This run uses the ASAP7 PDK with modified .lib files. The gates' delay, capacitance and power values were changed, so the results differ from those of the original ASAP7. The other PDK files (.lef, .gds, wire RC) are unchanged.

--- config.mk ---
export PLATFORM = asap7
export DESIGN_NAME = ps2_host_tx
export DESIGN_NICKNAME = d
export VERILOG_FILES = /design/src/rtl/ps2_pkg.sv /design/src/rtl/ps2_line_sync.sv /design/src/rtl/ps2_host_tx.sv
export SDC_FILE = /design/constraint.sdc
export NUM_CORES = 1
export LEC_CHECK = 0
export ABC_AREA = 0
export BUFFER_PORTS_ARGS = -buffer_cell BUFx3_ASAP7_75t_R
export CORE_MARGIN = 1.2
export CORE_UTILIZATION = 55
export CORNER = TC
export CTS_CLUSTER_SIZE = 30
export DETAILED_ROUTE_END_ITERATION = 8
export PLACE_DENSITY = 0.75
export SETUP_SLACK_MARGIN = 50.0
export SYNTH_ARGS = -nofsm -noshare
export SYNTH_HDL_FRONTEND = slang
export SYNTH_SLANG_ARGS = --single-unit
export TC_NLDM_LIB_FILES = /design/modified/asap7sc7p5t_AO_RVT_TT_nldm_211120.lib /design/modified/asap7sc7p5t_INVBUF_RVT_TT_nldm_220122.lib /design/modified/asap7sc7p5t_OA_RVT_TT_nldm_211120.lib /design/modified/asap7sc7p5t_SIMPLE_RVT_TT_nldm_211120.lib /design/modified/asap7sc7p5t_SEQ_RVT_TT_nldm_220123.lib
export TNS_END_PERCENT = 50
--- constraint.sdc ---
# times in ps, capacitances in fF
create_clock -name clk -period 450 [get_ports clk]
set_clock_uncertainty 5 [all_clocks]
set_input_delay 67.5 -clock clk [delete_from_list [all_inputs] [get_ports clk]]
set_output_delay 67.5 -clock clk [all_outputs]
set_load 0.5 [all_outputs]
--- src/rtl/ps2_pkg.sv ---
// Shared definitions for the PS/2 host-side blocks: transmitter states,
// common command bytes and the device ACK response.
package ps2_pkg;

    typedef enum logic [2:0] {
        IDLE,
        INHIBIT,
        WAIT_DEV,
        DATA,
        PARITY,
        STOP,
        ACK_WAIT
    } ps2_tx_state_t;

    localparam logic [7:0] PS2_CMD_SET_LED = 8'hED;
    localparam logic [7:0] PS2_CMD_RESET   = 8'hFF;
    localparam logic [7:0] PS2_CMD_ENABLE  = 8'hF4;
    localparam logic [7:0] PS2_RSP_ACK     = 8'hFA;

    // PS/2 frames carry odd parity over the eight data bits.
    function automatic logic odd_parity(input logic [7:0] b);
        return ~^b;
    endfunction

endpackage

--- src/rtl/ps2_line_sync.sv ---
// Synchronises the PS/2 clock and data pins and detects clock falling edges.
// Define PS2_TX_GLITCH_FILTER_EN to add a 4-sample stability filter on the clock.
module ps2_line_sync (
    input  logic clk,
    input  logic resetn,
    input  logic ps2_clk,
    input  logic ps2_data,
    output logic clk_sync,
    output logic data_sync,
    output logic fall
);

    logic [1:0] clk_ff;
    logic [1:0] data_ff;
    logic       clk_prev;

    // Lines idle high, so the synchronisers reset to 1 to avoid a false edge.
    always_ff @(posedge clk or negedge resetn) begin
        if (!resetn) begin
            clk_ff  <= 2'b11;
            data_ff <= 2'b11;
        end else begin
            clk_ff  <= {clk_ff[0], ps2_clk};
            data_ff <= {data_ff[0], ps2_data};
        end
    end

`ifdef PS2_TX_GLITCH_FILTER_EN
    logic [3:0] clk_hist;
    logic       clk_filt;

    always_ff @(posedge clk or negedge resetn) begin
        if (!resetn) begin
            clk_hist <= 4'hF;
            clk_filt <= 1'b1;
        end else begin
            clk_hist <= {clk_hist[2:0], clk_ff[1]};
            if (clk_hist == 4'hF)
                clk_filt <= 1'b1;
            else if (clk_hist == 4'h0)
                clk_filt <= 1'b0;
        end
    end

    assign clk_sync = clk_filt;
`else
    assign clk_sync = clk_ff[1];
`endif

    always_ff @(posedge clk or negedge resetn) begin
        if (!resetn)
            clk_prev <= 1'b1;
        else
            clk_prev <= clk_sync;
    end

    assign fall      = clk_prev & ~clk_sync;
    assign data_sync = data_ff[1];

endmodule

--- src/rtl/ps2_host_tx.sv ---
// Host-to-device PS/2 transmitter: request-to-send, 11-bit frame, ACK check.
// Clock filtering in ps2_line_sync is enabled by PS2_TX_GLITCH_FILTER_EN.
//
// state    | meaning
// IDLE     | ready for a command byte
// INHIBIT  | clock held low; start bit driven in the last cycle
// WAIT_DEV | clock released, waiting for the first device clock fall
// DATA     | shifting out data bits on device clock falls
// PARITY   | parity bit on the line
// STOP     | data released for the stop bit; next fall samples ACK
// ACK_WAIT | waiting for both lines to return high
module ps2_host_tx
    import ps2_pkg::*;
#(
    parameter int INHIBIT_CYCLES = 5000,
    parameter int TIMEOUT_CYCLES = 750000
) (
    input  logic       clk,
    input  logic       resetn,
    input  logic       tx_valid,
    input  logic [7:0] tx_data,
    output logic       tx_ready,
    input  logic       ps2_clk,
    input  logic       ps2_data,
    output logic       ps2_clk_drive_low,
    output logic       ps2_data_drive_low,
    output logic       busy,
    output logic       done,
    output logic       err_nack,
    output logic       err_timeout
);

    localparam int MAX_CYC = (TIMEOUT_CYCLES > INHIBIT_CYCLES) ? TIMEOUT_CYCLES : INHIBIT_CYCLES;
    localparam int CW      = $clog2(MAX_CYC) + 1;

    localparam logic [CW-1:0] INH_LOAD = CW'(INHIBIT_CYCLES - 1);
    localparam logic [CW-1:0] TO_LOAD  = CW'(TIMEOUT_CYCLES - 1);

    ps2_tx_state_t state;
    logic [7:0]    byte_q;
    logic          parity_q;
    logic [3:0]    idx;
    logic [CW-1:0] timer;
    logic          clk_drive;
    logic          data_drive;
    logic          clk_sync;
    logic          data_sync;
    logic          fall;

    ps2_line_sync u_sync (
        .clk       (clk),
        .resetn    (resetn),
        .ps2_clk   (ps2_clk),
        .ps2_data  (ps2_data),
        .clk_sync  (clk_sync),
        .data_sync (data_sync),
        .fall      (fall)
    );

    // One down-counter serves both the inhibit period and the edge timeout.
    always_ff @(posedge clk or negedge resetn) begin
        if (!resetn) begin
            state       <= IDLE;
            byte_q      <= '0;
            parity_q    <= 1'b0;
            idx         <= '0;
            timer       <= '0;
            clk_drive   <= 1'b0;
            data_drive  <= 1'b0;
            done        <= 1'b0;
            err_nack    <= 1'b0;
            err_timeout <= 1'b0;
        end else begin
            done <= 1'b0;
            case (state)
                IDLE: begin
                    if (tx_valid) begin
                        byte_q      <= tx_data;
                        parity_q    <= odd_parity(tx_data);
                        idx         <= '0;
                        timer       <= INH_LOAD;
                        err_nack    <= 1'b0;
                        err_timeout <= 1'b0;
                        clk_drive   <= 1'b1;
                        state       <= INHIBIT;
                    end
                end
                INHIBIT: begin
                    if (timer == CW'(1))
                        data_drive <= 1'b1;
                    if (timer == '0) begin
                        clk_drive  <= 1'b0;
                        data_drive <= 1'b1;
                        timer      <= TO_LOAD;
                        state      <= WAIT_DEV;
                    end else begin
                        timer <= timer - 1'b1;
                    end
                end
                default: begin
                    if (state == ACK_WAIT && clk_sync && data_sync) begin
                        done  <= 1'b1;
                        state <= IDLE;
                    end else if (fall) begin
                        timer <= TO_LOAD;
                        case (state)
                            WAIT_DEV: begin
                                data_drive <= ~byte_q[0];
                                idx        <= 4'd1;
                                state      <= DATA;
                            end
                            DATA: begin
                                if (idx == 4'd8) begin
                                    data_drive <= ~parity_q;
                                    state      <= PARITY;
                                end else begin
                                    data_drive <= ~byte_q[idx[2:0]];
                                    idx        <= idx + 4'd1;
                                end
                            end
                            PARITY: begin
                                data_drive <= 1'b0;
                                state      <= STOP;
                            end
                            STOP: begin
                                err_nack <= data_sync;
                                state    <= ACK_WAIT;
                            end
                            default: ;
                        endcase
                    end else if (timer == '0) begin
                        clk_drive   <= 1'b0;
                        data_drive  <= 1'b0;
                        err_timeout <= 1'b1;
                        done        <= 1'b1;
                        state       <= IDLE;
                    end else begin
                        timer <= timer - 1'b1;
                    end
                end
            endcase
        end
    end

    assign ps2_clk_drive_low  = clk_drive;
    assign ps2_data_drive_low = data_drive;
    assign busy               = (state != IDLE);
    assign tx_ready           = (state == IDLE);

endmodule

--- asap7_excerpts/config.mk ---
# From asap7/config.mk (excerpt)
# The design's config.mk overrides what is set with ?=.
export DONT_USE_CELLS          = *x1p*_ASAP7* *xp*_ASAP7*
export DONT_USE_CELLS          += SDF* ICG*
export IO_PLACER_H             ?= M4
export IO_PLACER_V             ?= M5
export PLACE_DENSITY ?= 0.60
export MIN_ROUTING_LAYER       ?= M2
export MIN_CLK_ROUTING_LAYER   ?= M4
export MAX_ROUTING_LAYER       ?= M7
--- asap7_excerpts/tech.lef ---
# From asap7/lef/asap7_tech_1x_201209.lef (excerpt)
LAYER M2
  TYPE ROUTING ;
  DIRECTION HORIZONTAL ;
  WIDTH 0.018 ;
  PITCH 0.045 0.036 ;
END M2
LAYER M3
  TYPE ROUTING ;
  DIRECTION VERTICAL ;
  PITCH 0.036 ;
  WIDTH 0.018 ;
END M3
LAYER M4
  TYPE ROUTING ;
  DIRECTION HORIZONTAL ;
  PITCH 0.048 ;
  WIDTH 0.024 ;
END M4
LAYER M5
  TYPE ROUTING ;
  DIRECTION VERTICAL ;
  PITCH 0.048 ;
  WIDTH 0.024 ;
END M5
LAYER M6
  TYPE ROUTING ;
  DIRECTION HORIZONTAL ;
  PITCH 0.064 ;
  WIDTH 0.032 ;
END M6
LAYER M7
  TYPE ROUTING ;
  DIRECTION VERTICAL ;
  PITCH 0.064 ;
  WIDTH 0.032 ;
  TYPE ROUTING ;
  DIRECTION VERTICAL ;
END M7
# From asap7/lef/asap7sc7p5t_28_R_1x_220121a.lef (excerpt)
SITE asap7sc7p5t
  CLASS CORE ;
  SIZE 0.054 BY 0.270 ;
END asap7sc7p5t
--- asap7_excerpts/setRC.tcl ---
# From asap7/setRC.tcl (excerpt)
# kohm/um and fF/um, for estimates until the routed wires are extracted.
set_layer_rc -layer M2 -resistance 4.62311E-02 -capacitance 1.84542E-01
set_layer_rc -layer M3 -resistance 3.63251E-02 -capacitance 1.53955E-01
set_layer_rc -layer M4 -resistance 2.03083E-02 -capacitance 1.89434E-01
set_layer_rc -layer M5 -resistance 1.93005E-02 -capacitance 1.71593E-01
set_layer_rc -layer M6 -resistance 1.18619E-02 -capacitance 1.76146E-01
set_layer_rc -layer M7 -resistance 1.25311E-02 -capacitance 1.47030E-01
set_wire_rc -signal -resistance 3.23151E-02 -capacitance 1.73323E-01
set_wire_rc -clock -resistance 5.13971E-02 -capacitance 1.44549E-01
--- asap7_excerpts/modified/cells.lib ---
/* modified .lib: these are not the original PDK's values */
/* Excerpt of the modified library that the flow read. Cells: for some kinds of gate, the type with
   the most total area after synthesis of run 1. It also covers part of the worst setup path after
   synthesis of run 1. Some of that path's arcs have their delay table, with only the index points
   near the path's slews and loads. The other tables are samples, cut to their first index points.
   All files have the units and conditions of the first. Other cells, attributes and tables are
   omitted. */
/* /design/modified/asap7sc7p5t_AO_RVT_TT_nldm_211120.lib (modified) */
library (asap7sc7p5t_AO_RVT_TT_nldm_211120) {
  delay_model : table_lookup;
  capacitive_load_unit (1,ff);
  leakage_power_unit : "1pW";
  time_unit : "1ps";
  voltage_unit : "1V";
  input_threshold_pct_fall : 50;
  input_threshold_pct_rise : 50;
  nom_voltage : 0.7;
  output_threshold_pct_fall : 50;
  output_threshold_pct_rise : 50;
  slew_lower_threshold_pct_fall : 10;
  slew_lower_threshold_pct_rise : 10;
  slew_upper_threshold_pct_fall : 90;
  slew_upper_threshold_pct_rise : 90;
  lu_table_template (delay_template_7x7_x1) {
    variable_1 : input_net_transition;
    variable_2 : total_output_net_capacitance;
  }
  power_lut_template (power_template_7x7_x1) {
    variable_1 : input_transition_time;
    variable_2 : total_output_net_capacitance;
  }
  cell (AO21x1_ASAP7_75t_R) {
    area : 0.08748;
    leakage_power () {
      value : 129.826;
    }
    pin (Y) {
      direction : output;
      function : "(A1 * A2) + (B)";
      internal_power () {
        related_pin : "B";
        when : "(!A1 * !A2)";
        rise_power (power_template_7x7_x1) {
          index_1 ("5, 10, 20");
          index_2 ("0.72, 1.44, 2.88");
          values ( \
            "0.105115, 0.109331, 0.112783", \
            "0.100788, 0.104766, 0.108345", \
            "0.0965494, 0.0999021, 0.104418" \
          );
        }
      }
    }
    pin (A1) {
      direction : input;
      capacitance : 0.544905;
      rise_capacitance : 0.544905;
      fall_capacitance : 0.536529;
    }
    pin (A2) {
      direction : input;
      capacitance : 0.55862;
      rise_capacitance : 0.55862;
      fall_capacitance : 0.558218;
    }
    pin (B) {
      direction : input;
      capacitance : 0.559322;
      rise_capacitance : 0.55322;
      fall_capacitance : 0.559322;
    }
  }
  cell (AO21x2_ASAP7_75t_R) {
    area : 0.10206;
    pin (Y) {
      direction : output;
      function : "(A1 * A2) + (B)";
      timing () {
        related_pin : "A2";
        timing_sense : positive_unate;
        timing_type : combinational;
        cell_rise (delay_template_7x7_x1) {
          index_1 ("20, 40, 80");
          index_2 ("2.88, 5.76");
          values ( \
            "24.301, 29.6873", \
            "28.8485, 34.2727", \
            "34.893, 40.3666" \
          );
        }
      }
    }
    pin (A1) {
      direction : input;
      capacitance : 0.545212;
      rise_capacitance : 0.545212;
      fall_capacitance : 0.537791;
    }
    pin (A2) {
      direction : input;
      capacitance : 0.560364;
      rise_capacitance : 0.560364;
      fall_capacitance : 0.55997;
    }
    pin (B) {
      direction : input;
      capacitance : 0.560997;
      rise_capacitance : 0.553902;
      fall_capacitance : 0.560997;
    }
  }
}
/* /design/modified/asap7sc7p5t_INVBUF_RVT_TT_nldm_220122.lib (modified) */
library (asap7sc7p5t_INVBUF_RVT_TT_nldm_211120) {
  lu_table_template (delay_template_7x7_x1) {
    variable_1 : input_net_transition;
    variable_2 : total_output_net_capacitance;
  }
  cell (BUFx2_ASAP7_75t_R) {
    area : 0.0729;
    leakage_power () {
      value : 103.684;
    }
    pin (Y) {
      direction : output;
      function : "A";
    }
    pin (A) {
      direction : input;
      capacitance : 0.635792;
      rise_capacitance : 0.635792;
      fall_capacitance : 0.635734;
    }
  }
  cell (BUFx3_ASAP7_75t_R) {
    area : 0.08748;
    pin (Y) {
      direction : output;
      function : "A";
      timing () {
        related_pin : "A";
        timing_sense : positive_unate;
        timing_type : combinational;
        cell_rise (delay_template_7x7_x1) {
          index_1 ("5, 10");
          index_2 ("2.88, 5.76, 11.52");
          values ( \
            "12.4201, 15.375, 20.8881", \
            "13.6522, 16.6053, 22.1246" \
          );
        }
      }
    }
    pin (A) {
      direction : input;
      capacitance : 0.749212;
      rise_capacitance : 0.749212;
      fall_capacitance : 0.749184;
    }
  }
  cell (INVx1_ASAP7_75t_R) {
    area : 0.04374;
    leakage_power () {
      value : 58.8326;
    }
    pin (Y) {
      direction : output;
      function : "!A";
      timing () {
        related_pin : "A";
        timing_sense : negative_unate;
        timing_type : combinational;
        cell_rise (delay_template_7x7_x1) {
          index_1 ("5, 10");
          index_2 ("0.72, 1.44, 2.88");
          values ( \
            "4.42058, 6.2984, 9.96832", \
            "5.56759, 7.43418, 11.0803" \
          );
        }
      }
    }
    pin (A) {
      direction : input;
      capacitance : 0.756312;
      rise_capacitance : 0.756312;
      fall_capacitance : 0.755969;
    }
  }
}
/* /design/modified/asap7sc7p5t_OA_RVT_TT_nldm_211120.lib (modified) */
library (asap7sc7p5t_OA_RVT_TT_nldm_211120) {
  lu_table_template (delay_template_7x7_x1) {
    variable_1 : input_net_transition;
    variable_2 : total_output_net_capacitance;
  }
  power_lut_template (power_template_7x7_x1) {
    variable_1 : input_transition_time;
    variable_2 : total_output_net_capacitance;
  }
  cell (OA21x2_ASAP7_75t_R) {
    area : 0.10206;
    leakage_power () {
      value : 124.475;
    }
    pin (Y) {
      direction : output;
      function : "(A1 * B) + (A2 * B)";
      timing () {
        related_pin : "A2";
        timing_sense : positive_unate;
        timing_type : combinational;
        cell_rise (delay_template_7x7_x1) {
          index_1 ("5, 10, 20, 40");
          index_2 ("1.44, 2.88, 5.76");
          values ( \
            "21.1034, 24.8861, 31.4399", \
            "22.6177, 26.4017, 32.9525", \
            "25.8339, 29.6526, 36.197", \
            "31.3716, 35.2426, 41.8356" \
          );
        }
      }
      internal_power () {
        related_pin : "B";
        when : "(!A1 * A2)";
        rise_power (power_template_7x7_x1) {
          index_1 ("5, 10");
          index_2 ("1.44, 2.88, 5.76");
          values ( \
            "0.204242, 0.214112, 0.224126", \
            "0.199888, 0.20946, 0.21973" \
          );
        }
      }
    }
    pin (A1) {
      direction : input;
      capacitance : 0.621246;
      rise_capacitance : 0.612802;
      fall_capacitance : 0.621246;
    }
    pin (A2) {
      direction : input;
      capacitance : 0.655078;
      rise_capacitance : 0.653995;
      fall_capacitance : 0.655078;
    }
    pin (B) {
      direction : input;
      capacitance : 0.641372;
      rise_capacitance : 0.641372;
      fall_capacitance : 0.632924;
    }
  }
}
/* /design/modified/asap7sc7p5t_SIMPLE_RVT_TT_nldm_211120.lib (modified) */
library (asap7sc7p5t_SIMPLE_RVT_TT_nldm_211120) {
  lu_table_template (delay_template_7x7_x1) {
    variable_1 : input_net_transition;
    variable_2 : total_output_net_capacitance;
  }
  cell (AND2x2_ASAP7_75t_R) {
    area : 0.08748;
    pin (Y) {
      direction : output;
      function : "(A * B)";
      timing () {
        related_pin : "B";
        timing_sense : positive_unate;
        timing_type : combinational;
        cell_rise (delay_template_7x7_x1) {
          index_1 ("10, 20");
          index_2 ("1.44, 2.88");
          values ( \
            "15.5711, 18.2391", \
            "17.8267, 20.475" \
          );
        }
      }
    }
    pin (A) {
      direction : input;
      capacitance : 0.671823;
      rise_capacitance : 0.671823;
      fall_capacitance : 0.653443;
    }
    pin (B) {
      direction : input;
      capacitance : 0.731588;
      rise_capacitance : 0.731175;
      fall_capacitance : 0.731588;
    }
  }
  cell (AND3x1_ASAP7_75t_R) {
    area : 0.08748;
    leakage_power () {
      value : 76.5776;
    }
    pin (Y) {
      direction : output;
      function : "(A * B * C)";
    }
    pin (A) {
      direction : input;
      capacitance : 0.819759;
      rise_capacitance : 0.818852;
      fall_capacitance : 0.819759;
    }
    pin (B) {
      direction : input;
      capacitance : 0.768691;
      rise_capacitance : 0.768691;
      fall_capacitance : 0.75213;
    }
    pin (C) {
      direction : input;
      capacitance : 0.767683;
      rise_capacitance : 0.767683;
      fall_capacitance : 0.749595;
    }
  }
  cell (NAND2x1_ASAP7_75t_R) {
    area : 0.08748;
    leakage_power () {
      value : 104.008;
    }
    pin (Y) {
      direction : output;
      function : "(!A) + (!B)";
      timing () {
        related_pin : "A";
        timing_sense : negative_unate;
        timing_type : combinational;
        cell_rise (delay_template_7x7_x1) {
          index_1 ("5, 10");
          index_2 ("0.72, 1.44");
          values ( \
            "7.99037, 10.2728", \
            "9.31123, 11.6686" \
          );
        }
      }
    }
    pin (A) {
      direction : input;
      capacitance : 1.0793;
      rise_capacitance : 1.0793;
      fall_capacitance : 1.03983;
    }
    pin (B) {
      direction : input;
      capacitance : 1.07946;
      rise_capacitance : 1.07784;
      fall_capacitance : 1.07946;
    }
  }
  cell (NOR2x1_ASAP7_75t_R) {
    area : 0.08748;
    leakage_power () {
      value : 59.0852;
    }
    pin (Y) {
      direction : output;
      function : "(!A * !B)";
      timing () {
        related_pin : "A";
        timing_sense : negative_unate;
        timing_type : combinational;
        cell_rise (delay_template_7x7_x1) {
          index_1 ("5, 10, 20");
          index_2 ("0.72, 1.44, 2.88");
          values ( \
            "6.64724, 8.65669, 12.6153", \
            "7.72415, 9.74946, 13.7287", \
            "9.43397, 11.6876, 15.6882" \
          );
        }
      }
    }
    pin (A) {
      direction : input;
      capacitance : 1.24169;
      rise_capacitance : 1.19504;
      fall_capacitance : 1.24169;
    }
    pin (B) {
      direction : input;
      capacitance : 1.2613;
      rise_capacitance : 1.2613;
      fall_capacitance : 1.25824;
    }
  }
  cell (OR3x1_ASAP7_75t_R) {
    area : 0.08748;
    leakage_power () {
      value : 127.435;
    }
    pin (Y) {
      direction : output;
      function : "(A) + (B) + (C)";
      timing () {
        related_pin : "A";
        timing_sense : positive_unate;
        timing_type : combinational;
        cell_rise (delay_template_7x7_x1) {
          index_1 ("5, 10, 20");
          index_2 ("0.72, 1.44");
          values ( \
            "14.6352, 18.0015", \
            "16.4784, 19.8384", \
            "19.6409, 23.009" \
          );
        }
      }
    }
    pin (A) {
      direction : input;
      capacitance : 0.621084;
      rise_capacitance : 0.621084;
      fall_capacitance : 0.618883;
    }
    pin (B) {
      direction : input;
      capacitance : 0.580715;
      rise_capacitance : 0.56883;
      fall_capacitance : 0.580715;
    }
    pin (C) {
      direction : input;
      capacitance : 0.581015;
      rise_capacitance : 0.568022;
      fall_capacitance : 0.581015;
    }
  }
  cell (TIEHIx1_ASAP7_75t_R) {
    area : 0.04374;
    leakage_power () {
      value : 0.596246;
    }
    pin (H) {
      direction : output;
      function : "1";
    }
  }
  cell (XNOR2x2_ASAP7_75t_R) {
    area : 0.16038;
    leakage_power () {
      value : 210.518;
    }
    pin (Y) {
      direction : output;
      function : "(A * B) + (!A * !B)";
      timing () {
        related_pin : "A";
        timing_sense : positive_unate;
        timing_type : combinational;
        when : "B";
        cell_rise (delay_template_7x7_x1) {
          index_1 ("5, 10");
          index_2 ("1.44, 2.88");
          values ( \
            "18.769, 21.9366", \
            "19.7586, 22.9258" \
          );
        }
      }
    }
    pin (A) {
      direction : input;
      capacitance : 1.27418;
      rise_capacitance : 1.26859;
      fall_capacitance : 1.27418;
    }
    pin (B) {
      direction : input;
      capacitance : 1.23186;
      rise_capacitance : 1.23186;
      fall_capacitance : 1.09486;
    }
  }
}
/* /design/modified/asap7sc7p5t_SEQ_RVT_TT_nldm_220123.lib (modified) */
library (asap7sc7p5t_SEQ_RVT_TT_nldm_220123) {
  lu_table_template (delay_template_7x7) {
    variable_1 : input_net_transition;
    variable_2 : total_output_net_capacitance;
  }
  power_lut_template (passive_power_template_7x1) {
    variable_1 : input_transition_time;
  }
  cell (DFFASRHQNx1_ASAP7_75t_R) {
    area : 0.37908;
    leakage_power () {
      value : 363.579;
    }
    pin (QN) {
      direction : output;
      function : "IQN";
      timing () {
        related_pin : "CLK";
        timing_sense : non_unate;
        timing_type : rising_edge;
        cell_rise (delay_template_7x7) {
          index_1 ("5, 10");
          index_2 ("1.44, 2.88, 5.76");
          values ( \
            "36.1425, 41.601, 50.6296", \
            "37.2452, 42.7075, 51.7366" \
          );
        }
      }
    }
    pin (CLK) {
      direction : input;
      capacitance : 0.439754;
      rise_capacitance : 0.439754;
      fall_capacitance : 0.438041;
      internal_power () {
        when : "(!D * !RESETN * !SETN * !QN)";
        rise_power (passive_power_template_7x1) {
          index_1 ("5, 10, 20");
          values ( \
            "0.392511, 0.388239, 0.381065" \
          );
        }
      }
    }
    pin (D) {
      direction : input;
      capacitance : 0.533595;
      rise_capacitance : 0.533595;
      fall_capacitance : 0.530817;
    }
    pin (RESETN) {
      direction : input;
      capacitance : 0.7028;
      rise_capacitance : 0.7028;
      fall_capacitance : 0.700458;
    }
    pin (SETN) {
      direction : input;
      capacitance : 1.02548;
      rise_capacitance : 1.02338;
      fall_capacitance : 1.02548;
    }
    ff (IQN,IQNN) {
      clear : "!SETN";
      clocked_on : "CLK";
      next_state : "!D";
      preset : "!RESETN";
    }
  }
}
Results with the modified .lib:
; Use of the excerpt's cells after synthesis of run 1
[synth_cells_by_type]
columns = cell, count, area_um2
row1 = DFFASRHQNx1, 47, 17.817
row2 = AO21x1, 45, 3.937
row3 = OA21x2, 17, 1.735
row4 = AND3x1, 17, 1.487
row5 = NOR2x1, 17, 1.487
row6 = NAND2x1, 16, 1.400
row7 = INVx1, 26, 1.137
row8 = XNOR2x2, 7, 1.123
row9 = AND2x2, 11, 0.962
row10 = OR3x1, 5, 0.437
row11 = BUFx2, 5, 0.364
row12 = AO21x2, 3, 0.306
row13 = BUFx3, 3, 0.262
row14 = TIEHIx1, 1, 0.044
row15 = other types (21), 74, 9.287
row16 = all cells, 294, 41.786

; Worst setup path after synthesis of run 1, arc by arc
; OpenSTA, ideal clock, no wires.
[synth_launch]
path_kind = flip-flop to flip-flop
launch_clk_at_ps = 0.0
[synth_arcs]
columns = cell, pins, edge_in_out, in_slew_ps, fanout, output_load_fF, cell_delay_ps, out_arrival_ps
row1 = DFFASRHQNx1, CLK to QN, rise to rise, 0.0, 6, 4.48, 45.5, 45.5
row2 = AND4x2, A to Y, rise to rise, 33.7, 6, 4.57, 36.7, 82.2
row3 = AND4x2, C to Y, rise to rise, 22.8, 9, 6.67, 39.4, 121.6
row4 = AO21x2, A2 to Y, rise to rise, 29.3, 5, 4.00, 28.5, 150.1
row5 = AND2x2, B to Y, rise to rise, 19.6, 2, 1.29, 17.5, 167.6
row6 = BUFx3, A to Y, rise to rise, 8.4, 10, 8.22, 18.6, 186.1
row7 = OA21x2, A2 to Y, rise to rise, 19.7, 1, 0.65, 23.6, 209.8
row8 = OA21x2, A2 to Y, rise to rise, 10.0, 1, 0.53, 20.2, 230.0
[synth_capture]
arrival_time_ps = 230.0
required_ps = 433.0
slack_ps = 203.0

Results with the modified .lib:
==> results.json, run 1 <==
{
  "whs_ps": 20.4,
  "min_to": "u_sync.clk_ff[0]",
  "synth_area_um2": 41.8,
  "whs_path_depth": 1,
  "clockRootBuffer": "BUFx2",
  "synth_top_flop_cell": "DFFASRHQNx1",
  "fin_ws_ps": 135,
  "fp.dieW_um": 11.1,
  "ant_nets": 0,
  "rsz0062_at_grt": "no",
  "synth_area_per_cell_um2": 0.142,
  "place.gp.congestion": 0.584,
  "synth.area.top_cells": "DFFASRHQNx1, AO21x1, OA21x2",
  "netlist.area_leader.share": 0.426,
  "cp_slowest_stage_delay_ps": 68,
  "drc": 0,
  "drv_slew": 0,
  "rrSetupSlack_ps": 135,
  "ys_seq_area_frac": 0.426,
  "tightest_slew_ps": 128,
  "cts_tree": "done",
  "clkTransAtPathRegs_ps": 30,
  "cp.required_ps": 480,
  "htreeDepth": 2,
  "synth_warnings": 1,
  "holdBufCountCts": 0,
  "hp-start": "ps2_clk",
  "wl_um": 752,
  "die_h_um": 11.1,
  "cts_buffers": 5,
  "ios": 20,
  "overflow": 0,
  "yosys.area.top_type": "DFFASRHQNx1",
  "synth-seq-cells": 47,
  "tns_ps": 0,
  "nets": 367,
  "grt_max_degree": 48,
  "vias": 3009,
  "die-area_um2": 124,
  "final_cells": 417,
  "maxCapViolCount": 0,
  "grt_pass1_wl_mm": 1.23,
  "r2r-start": "timer[0]",
  "max_freq_ghz": 3.18,
  "synthArstFlopShare": 1.00,
  "clkSinkCount": 47,
  "dpl.cell_count": 409,
  "critPathArrivalTime_ps": 345,
  "hold_violations": 0,
  "fin_crit_sh": 0.699,
  "io_buffers": 19,
  "outcome": "finished clean",
  "cp_slowest_cell": "OA211x2",
  "crit_fanout": 16,
  "insertion_delay_ps": 40,
  "power_leakage_nw": 39.1,
  "rows": 31,
  "drt_iter0_markers": 86,
  "reg2regPathDepth": 6,
  "fill_cells": 412,
  "crit_path_cell_trace": "AND4x1 > OA211x2 > AOI21x1 > OA21x2 > NOR2x1 > AO21x1",
  "peakVddDrop_mv": 1.29,
  "finalSetupViolations": 0,
  "syn_inst": 294,
  "core_um2": 72.3,
  "p_per_area_mw_per_mm2": 4440,
  "diodes": 0,
  "cp-end-kind": "flip-flop",
  "grt_pass1_vias": 2529,
  "grt_usage": 0.0764,
  "drive_gt1_frac": 0.237,
  "critPathKind": "flip-flop to flip-flop",
  "dp_hpwl_um": 549,
  "post-route-util": 0.645,
  "area_delta_synth_final_pct": 11.6,
  "hold_class": "primary input to flip-flop",
  "wl_per_cell_um": 1.80,
  "r2r-end": "timer[16]",
  "cts_resized": 0,
  "period_needed_ps": 315,
  "synth_cell_types": 35,
  "cp-start-kind": "flip-flop",
  "relSlewSlack": 0.601,
  "clock_path_buffers": 2,
  "via_per_inst": 7.22,
  "cts_setup_buffers": 0,
  "pre_cts_slack_ps": 147,
  "firstDrtPassIters": 4,
  "initial_core_util": 0.578
}
[metal layers]
| layer | wire, µm | vias up | track usage |
|---|---|---|---|
| M1 | - | 1120 | - |
| M2 | 307 | 1656 | 0.207 |
| M3 | 341 | 208 | 0.129 |
| M4 | 84 | 25 | 0.0208 |
| M5 | 19 | 0 | 0.0202 |
| M6 | 0 | 0 | 0 |
| M7 | 0 | - | 0 |
[kinds of logic (layout without fill, tap and decap cells)]
group | count (synthesis) | count (layout) | share of synthesized area
AOI/OAI and AO/OA | 110 | 110 | 0.278
buffers and inverters | 38 | 53 | 0.0576
xor gates and xnor gates | 7 | 7 | 0.0269
other | 1 | 47 | 0.00105
DFF | 47 | 47 | 0.426
and+or+nand+nor | 91 | 91 | 0.210
[state kept, by name, summed over array words and instances (netlist names)]
register            flops
byte_q                  8
done                    1
err_nack                1
err_timeout             1
idx                     4
parity_q                1
ps2_clk_drive_low       1
ps2_data_drive_low      1
state                   3
timer                  21
u_sync.clk_ff           2
u_sync.clk_prev         1
u_sync.data_ff          2
[worst max-delay path, delay by kind of cell, from the launching register on]
family	cells	cell delay [ps]
and+or+nand+nor	2	52
DFF	1	58
AOI/OAI and AO/OA	4	188
[power by group]
| group | internal, W | switching, W |
|---|---|---|
| Combinational | 0.00000689 | 0.00000868 |
| Clock | 0.0000178 | 0.0000387 |
| Sequential | 0.000134 | 0.000000755 |
[Yosys cell counts (7+ instances only)]
cell / instances
NOR2x1: 17
INVx1: 26
AO21x1: 45
AND2x2: 11
NAND2x1: 16
DFFASRHQNx1: 47
AOI21x1: 9
OA21x2: 17
OAI21x1: 13
AO32x1: 8
AND3x1: 17
XNOR2x2: 7
[cells in the final DEF (no fill, tap or decap), drive strengths merged, types with 5 or more instances in the layout]
master	count
XNOR2	7
AND2	12
NAND2	17
BUF	25
OAI21	13
AO21	48
OR3	5
TIEHI	47
AO32	9
OA21	17
AND3	17
AOI21	9
DFFASRHQN	47
AND4	11
NOR2	17
INV	28
OA211	5
[worst max-delay path by stage]
| stage | start | to | slack [ps] | cells past startpoint |
|---|---|---|---|---|
| 6_report | timer[0] | timer[16] | 135 | 6 |
| 2_1_floorplan | timer[4] | timer[1] | 203 | 7 |
| 4_1_cts | timer[0] | timer[12] | 143 | 5 |
| 3_3_place_gp | timer[0] | timer[12] | 151 | 5 |
| 5_1_grt | timer[0] | timer[16] | 133 | 6 |
| 3_5_place_dp | timer[0] | timer[12] | 147 | 5 |
[through the flow]
step | power, W | cell area, µm²
finish | 0.000207 | 46.6
global route | 0.000212 | 46.6
detailed placement | 0.000155 | 46.0
CTS | 0.000208 | 46.6
floorplan | 0.000149 | 43.8
global placement | 0.000155 | 46.0
[layout make-up]
cell class,count,area [µm²],share of cell area
clock buffers,6,0.510,0.0109
repair buffers,19,1.66,0.0357
tie cells,47,2.06,0.0441
inverters,26,1.14,0.0244
flip-flops and latches,47,17.8,0.382
well taps,62,1.81,0.0388
multi-input cells,208,21.5,0.462
clock inverters,2,0.102,0.00219
(Power assumes the default switching activity.)
==> run 2: changes to the inputs <==
==> constraint.sdc (replaced) <==
# times in ps, capacitances in fF
create_clock -name clk -period 295 [get_ports clk]
set_clock_uncertainty 5 [all_clocks]
set_input_delay 44.25 -clock clk [delete_from_list [all_inputs] [get_ports clk]]
set_output_delay 44.25 -clock clk [all_outputs]
set_load 0.5 [all_outputs]
Results with the modified .lib:
==> results.json, run 2 (synthesis results as in run 1) <==
{
  "outcome": "finished clean",
  "die_h_um": 11.1,
  "dp_hpwl_um": 580,
  "drv_slew": 0,
  "path_buf_inv": 0,
  "grt_pass1_wl_mm": 1.29,
  "crit_path_cell_trace": "AND4x2 > AND4x2 > NAND2x2 > OR3x1 > OA211x2 > OA21x2",
  "fill_cells": 391,
  "ant_nets": 0,
  "core_um2": 72.3,
  "rows": 31,
  "p_sw_frac": 0.234,
  "fin_crit_sh": 0.818,
  "critPathArrivalTime_ps": 271,
  "cp.required_ps": 325,
  "overflow": 0,
  "cp_slowest_cell": "DFFASRHQNx1",
  "maxCapViolCount": 0,
  "wl_um": 783,
  "fp.dieW_um": 11.1,
  "cp-start-kind": "flip-flop",
  "clkSinkCount": 47,
  "drc": 0,
  "initial_core_util": 0.578,
  "die-area_um2": 124,
  "period_needed_ps": 241,
  "regMostFlops": "timer",
  "cp_common_cell": "AND4x2",
  "htreeDepth": 2,
  "peakVddDrop_mv": 2.04,
  "rsz0062_at_grt": "yes",
  "p_per_area_mw_per_mm2": 6180,
  "total_power_w": 0.000309,
  "power_leakage_nw": 45.1,
  "hold_violations": 0,
  "insertion_delay_ps": 39,
  "cts_buffers": 5,
  "grt_max_degree": 48,
  "clockRootBuffer": "BUFx2",
  "p_comb_frac": 0.080,
  "firstDrtPassIters": 3,
  "nets": 403,
  "tns_ps": 0,
  "diodes": 0,
  "cp_slowest_stage_delay_ps": 51,
  "vias": 3124,
  "crit_fanout": 6,
  "io_buffers": 19,
  "hold_class": "primary input to flip-flop",
  "area_delta_synth_final_pct": 19.5,
  "grt_pass1_vias": 2659,
  "power.share.clock": 0.254,
  "clock_path_buffers": 2,
  "drt_iter0_markers": 107,
  "cts_tree": "done",
  "relSlewSlack": 0.652,
  "sequentialPowerShare": 0.666,
  "place.gp.congestion": 0.589,
  "final_cell_mix": "BUFx3, DFFASRHQNx1, TIEHIx1",
  "largestRegisters": "timer (21), byte_q (8), idx (4)",
  "tightest_slew_ps": 111,
  "wl_per_cell_um": 1.73,
  "cp_top_family": "simple AND/OR/NAND/NOR gates",
  "via_per_inst": 6.90,
  "cellInternalPower_w": 0.000237,
  "layout_commonest_cell": "BUFx3",
  "finalSetupViolations": 0,
  "drive_gt1_frac": 0.307,
  "grt_usage": 0.0790,
  "post-route-util": 0.691,
  "p_sw_w": 0.0000722,
  "max_freq_ghz": 4.14,
  "critPathKind": "flip-flop to flip-flop",
  "cp-end-kind": "flip-flop",
  "clkTransAtPathRegs_ps": 28,
  "largest_register_ffs": 21,
  "ios": 20
}
## run 2: cell types whose count changed in the layout (fill, tap and decap cells not counted), sizes merged
cell and delta:
BUF +35, INV +1
## run 2: area by class of cell
cell class                      count  area [µm²]  area share
Sequential cell                    47        17.8       0.357
Clock buffer                        5       0.365     0.00730
Tap cell                           62        1.81      0.0362
Inverter                           26        1.14      0.0228
Timing Repair Buffer               55        5.02       0.100
Tie cell                           47        2.06      0.0412
Multi-Input combinational cell    208        21.6       0.432
Clock inverter                      3       0.160     0.00321
## run 2: metal layers
layer	vias to the layer above	global-route usage	routed length [µm]
M1	1192	-	-
M2	1705	0.217	332
M3	207	0.138	357
M4	20	0.0179	78
M5	0	0.0158	14
M6	0	0	0
M7	-	0	0
## run 2: final timing paths
| check | endpoint | slack, ps | start | cells past startpoint |
|---|---|---|---|---|
| max | ps2_clk_drive_low | 54 | timer[7] | 6 |
| min | u_sync.data_ff[0] | 10 | ps2_data | 2 |
| max reg2reg | ps2_clk_drive_low | 54 | timer[7] | 6 |
| min reg2reg | u_sync.clk_ff[1] | 21 | u_sync.clk_ff[0] | 1 |
| max in group asynchronous | u_sync.clk_prev | 223 | resetn | 1 |
| min in group asynchronous | byte_q[4] | 11 | resetn | 1 |
## run 2: power by group through the flow
stage          logic [W]  registers [W]  clock network (W)
2_1_floorplan  0.0000149       0.000213                  0
3_3_place_gp   0.0000234       0.000213                  0
3_5_place_dp   0.0000235       0.000213                  0
4_1_cts        0.0000247       0.000206          0.0000808
5_1_grt        0.0000263       0.000206          0.0000853
6_report       0.0000247       0.000206          0.0000783
## run 2: repair_timing
item,CTS,global route
cloned,0,0
gates resized for setup,1,1
hold buffers,2,0
setup buffers,10,13
endpoints found under the hold margin,2,0
pin swaps,3,5
setup endpoints to repair,10,12
## run 2: per-stage QoR
step	area, µm²	std cells	worst slack, ps	hold WS, ps
final	50.0	453	53.6	9.60
after global placement	47.0	420	37.1	24.3
after floorplan	43.8	340	50.6	22.2
after detailed placement	47.0	420	37.6	24.5
after global routing	50.0	453	49.7	5.60
after CTS	48.7	440	43.1	8.11
## run 2: worst reg2reg max path: cells and delay by family, from the launching register on
| kind | cells | stage delay, ps |
|---|---|---|
| flip-flops | 1 | 51 |
| AO/OA/AOI/OAI | 2 | 65 |
| AND/OR/NAND/NOR | 4 | 118 |
==> run 3: changes to the inputs <==
==> constraint.sdc (replaced) <==
# times in ps, capacitances in fF
create_clock -name clk -period 230 [get_ports clk]
set_clock_uncertainty 5 [all_clocks]
set_input_delay 34.5 -clock clk [delete_from_list [all_inputs] [get_ports clk]]
set_output_delay 34.5 -clock clk [all_outputs]
set_load 0.5 [all_outputs]
Results with the modified .lib:
==> results.json, run 3 (synthesis results as in run 1) <==
{
  "ios": 20,
  "m2_length_um": 328,
  "critPathArrivalTime_ps": 262,
  "htreeDepth": 2,
  "fin_ws_ps": 0.380,
  "wl_um": 865,
  "design_area_um2": 54.6,
  "io_buffers": 19,
  "drv_slew": 0,
  "wl_m3_um": 409,
  "hold_class": "primary input to flip-flop",
  "insertion_delay_ps": 41,
  "min_to": "byte_q[7]",
  "crit_fanout": 8,
  "vias": 3389,
  "finalSetupViolations": 0,
  "r2r-start": "state[2]",
  "multi_input_area_um2": 22.2,
  "rsz0062_at_grt": "yes",
  "max_freq_ghz": 4.36,
  "die_h_um": 11.1,
  "fill_cells": 350,
  "whs_ps": 3.97,
  "drive_gt1_frac": 0.400,
  "core_um2": 72.3,
  "critPathKind": "flip-flop to flip-flop",
  "period_needed_ps": 230,
  "tightest_slew_ps": 110,
  "place.gp.congestion": 0.578,
  "ant_nets": 0,
  "fin_crit_sh": 0.998,
  "fp.dieW_um": 11.1,
  "rows": 31,
  "cp-start-kind": "flip-flop",
  "final-seq-area_um2": 17.8,
  "hp-start": "tx_data[7]",
  "largestRegisters": "timer (21), byte_q (8), idx (4)",
  "grt_usage": 0.0875,
  "layout_commonest_cell": "BUFx3",
  "pre_cts_slack_ps": 1.82,
  "place_area_um2": 51.2,
  "wl_m4_um": 106,
  "whs_path_depth": 2,
  "dpl.cell_count": 463,
  "largest_register_ffs": 21,
  "diodes": 0,
  "peakVddDrop_mv": 2.54,
  "maxCapViolCount": 0,
  "nets": 445,
  "via_per_inst": 6.85,
  "hold_violations": 0,
  "grt_pass1_wl_mm": 1.42,
  "wl_per_cell_um": 1.75,
  "grt_max_degree": 48,
  "drc": 0,
  "reg2regPathDepth": 7,
  "p_per_area_mw_per_mm2": 7380,
  "overflow": 0,
  "initial_core_util": 0.578,
  "final_cells": 495,
  "outcome": "finished clean",
  "total_power_w": 0.000403,
  "r2r-end": "state[1]",
  "clockRootBuffer": "BUFx2",
  "clkSinkCount": 47,
  "die-area_um2": 124,
  "dp_hpwl_um": 649,
  "firstDrtPassIters": 3,
  "relSlewSlack": 0.656,
  "clkTransAtPathRegs_ps": 30,
  "cp-end-kind": "flip-flop",
  "rrSetupSlack_ps": 0.4,
  "grt_pass1_vias": 2987,
  "area_delta_synth_final_pct": 30.6,
  "clock_path_buffers": 2,
  "cts_buffers": 5,
  "regMostFlops": "timer",
  "cp.required_ps": 263,
  "cts_tree": "done",
  "drt_iter0_markers": 64,
  "power_leakage_nw": 52.9,
  "final_cell_mix": "BUFx3, DFFASRHQNx1, TIEHIx1"
}
## run 3: critical path: stages (launching register included)
cell	delay, ps
DFFASRHQNx1	42
BUFx6f	17
AND3x1	14
AO32x2	35
AO21x1	24
OA21x2	29
OA211x2	37
AO21x2	22
## run 3: cell type report
type,count,share of cell area
multi-input combinational,208,0.406
clock buffer,6,0.00802
timing repair buffer,97,0.165
inverter,26,0.0211
tap,62,0.0331
tie,47,0.0377
clock inverter,2,0.00214
sequential,47,0.327
## run 3: metrics by stage
step,utilization,TNS (ps)
after floorplan,-,-32.5
final,0.754,0
after detailed placement,0.708,0
after global placement,0.708,0
after CTS,0.742,0
after global routing,0.754,-9.04
## run 3: power by group
part	internal (W)	total, W	switching, W	leakage [nW]
logic	0.0000148	0.0000333	0.0000184	41.6
clock network	0.0000285	0.000106	0.0000772	0.429
registers	0.000263	0.000264	0.00000110	10.8
total	0.000306	0.000403	0.0000967	52.9
## run 3: worst max path at each step
stage             start                end  slack [ps]
6_report       state[2]           state[1]         0.4
5_1_grt        state[2]           state[1]          -4
4_1_cts        state[2]           state[1]           1
3_5_place_dp   state[2]           state[1]           2
3_3_place_gp   state[2]           state[1]           3
2_1_floorplan  timer[4]  ps2_clk_drive_low         -11
## run 3: timing repair
action,in CTS,in global routing
endpoints found under the hold margin,2,1
resized for setup,12,6
hold buffers,4,1
setup buffers,12,7
endpoints found under the setup margin,42,43
pin swaps,25,9
## run 3: metal layers
metal	vias up	track usage	share of wire
M1	1276	-	-
M3	246	0.163	0.47
M6	0	0	0
M4	23	0.0195	0.12
M7	-	0	0
M2	1844	0.226	0.38
M5	0	0.0205	0.023
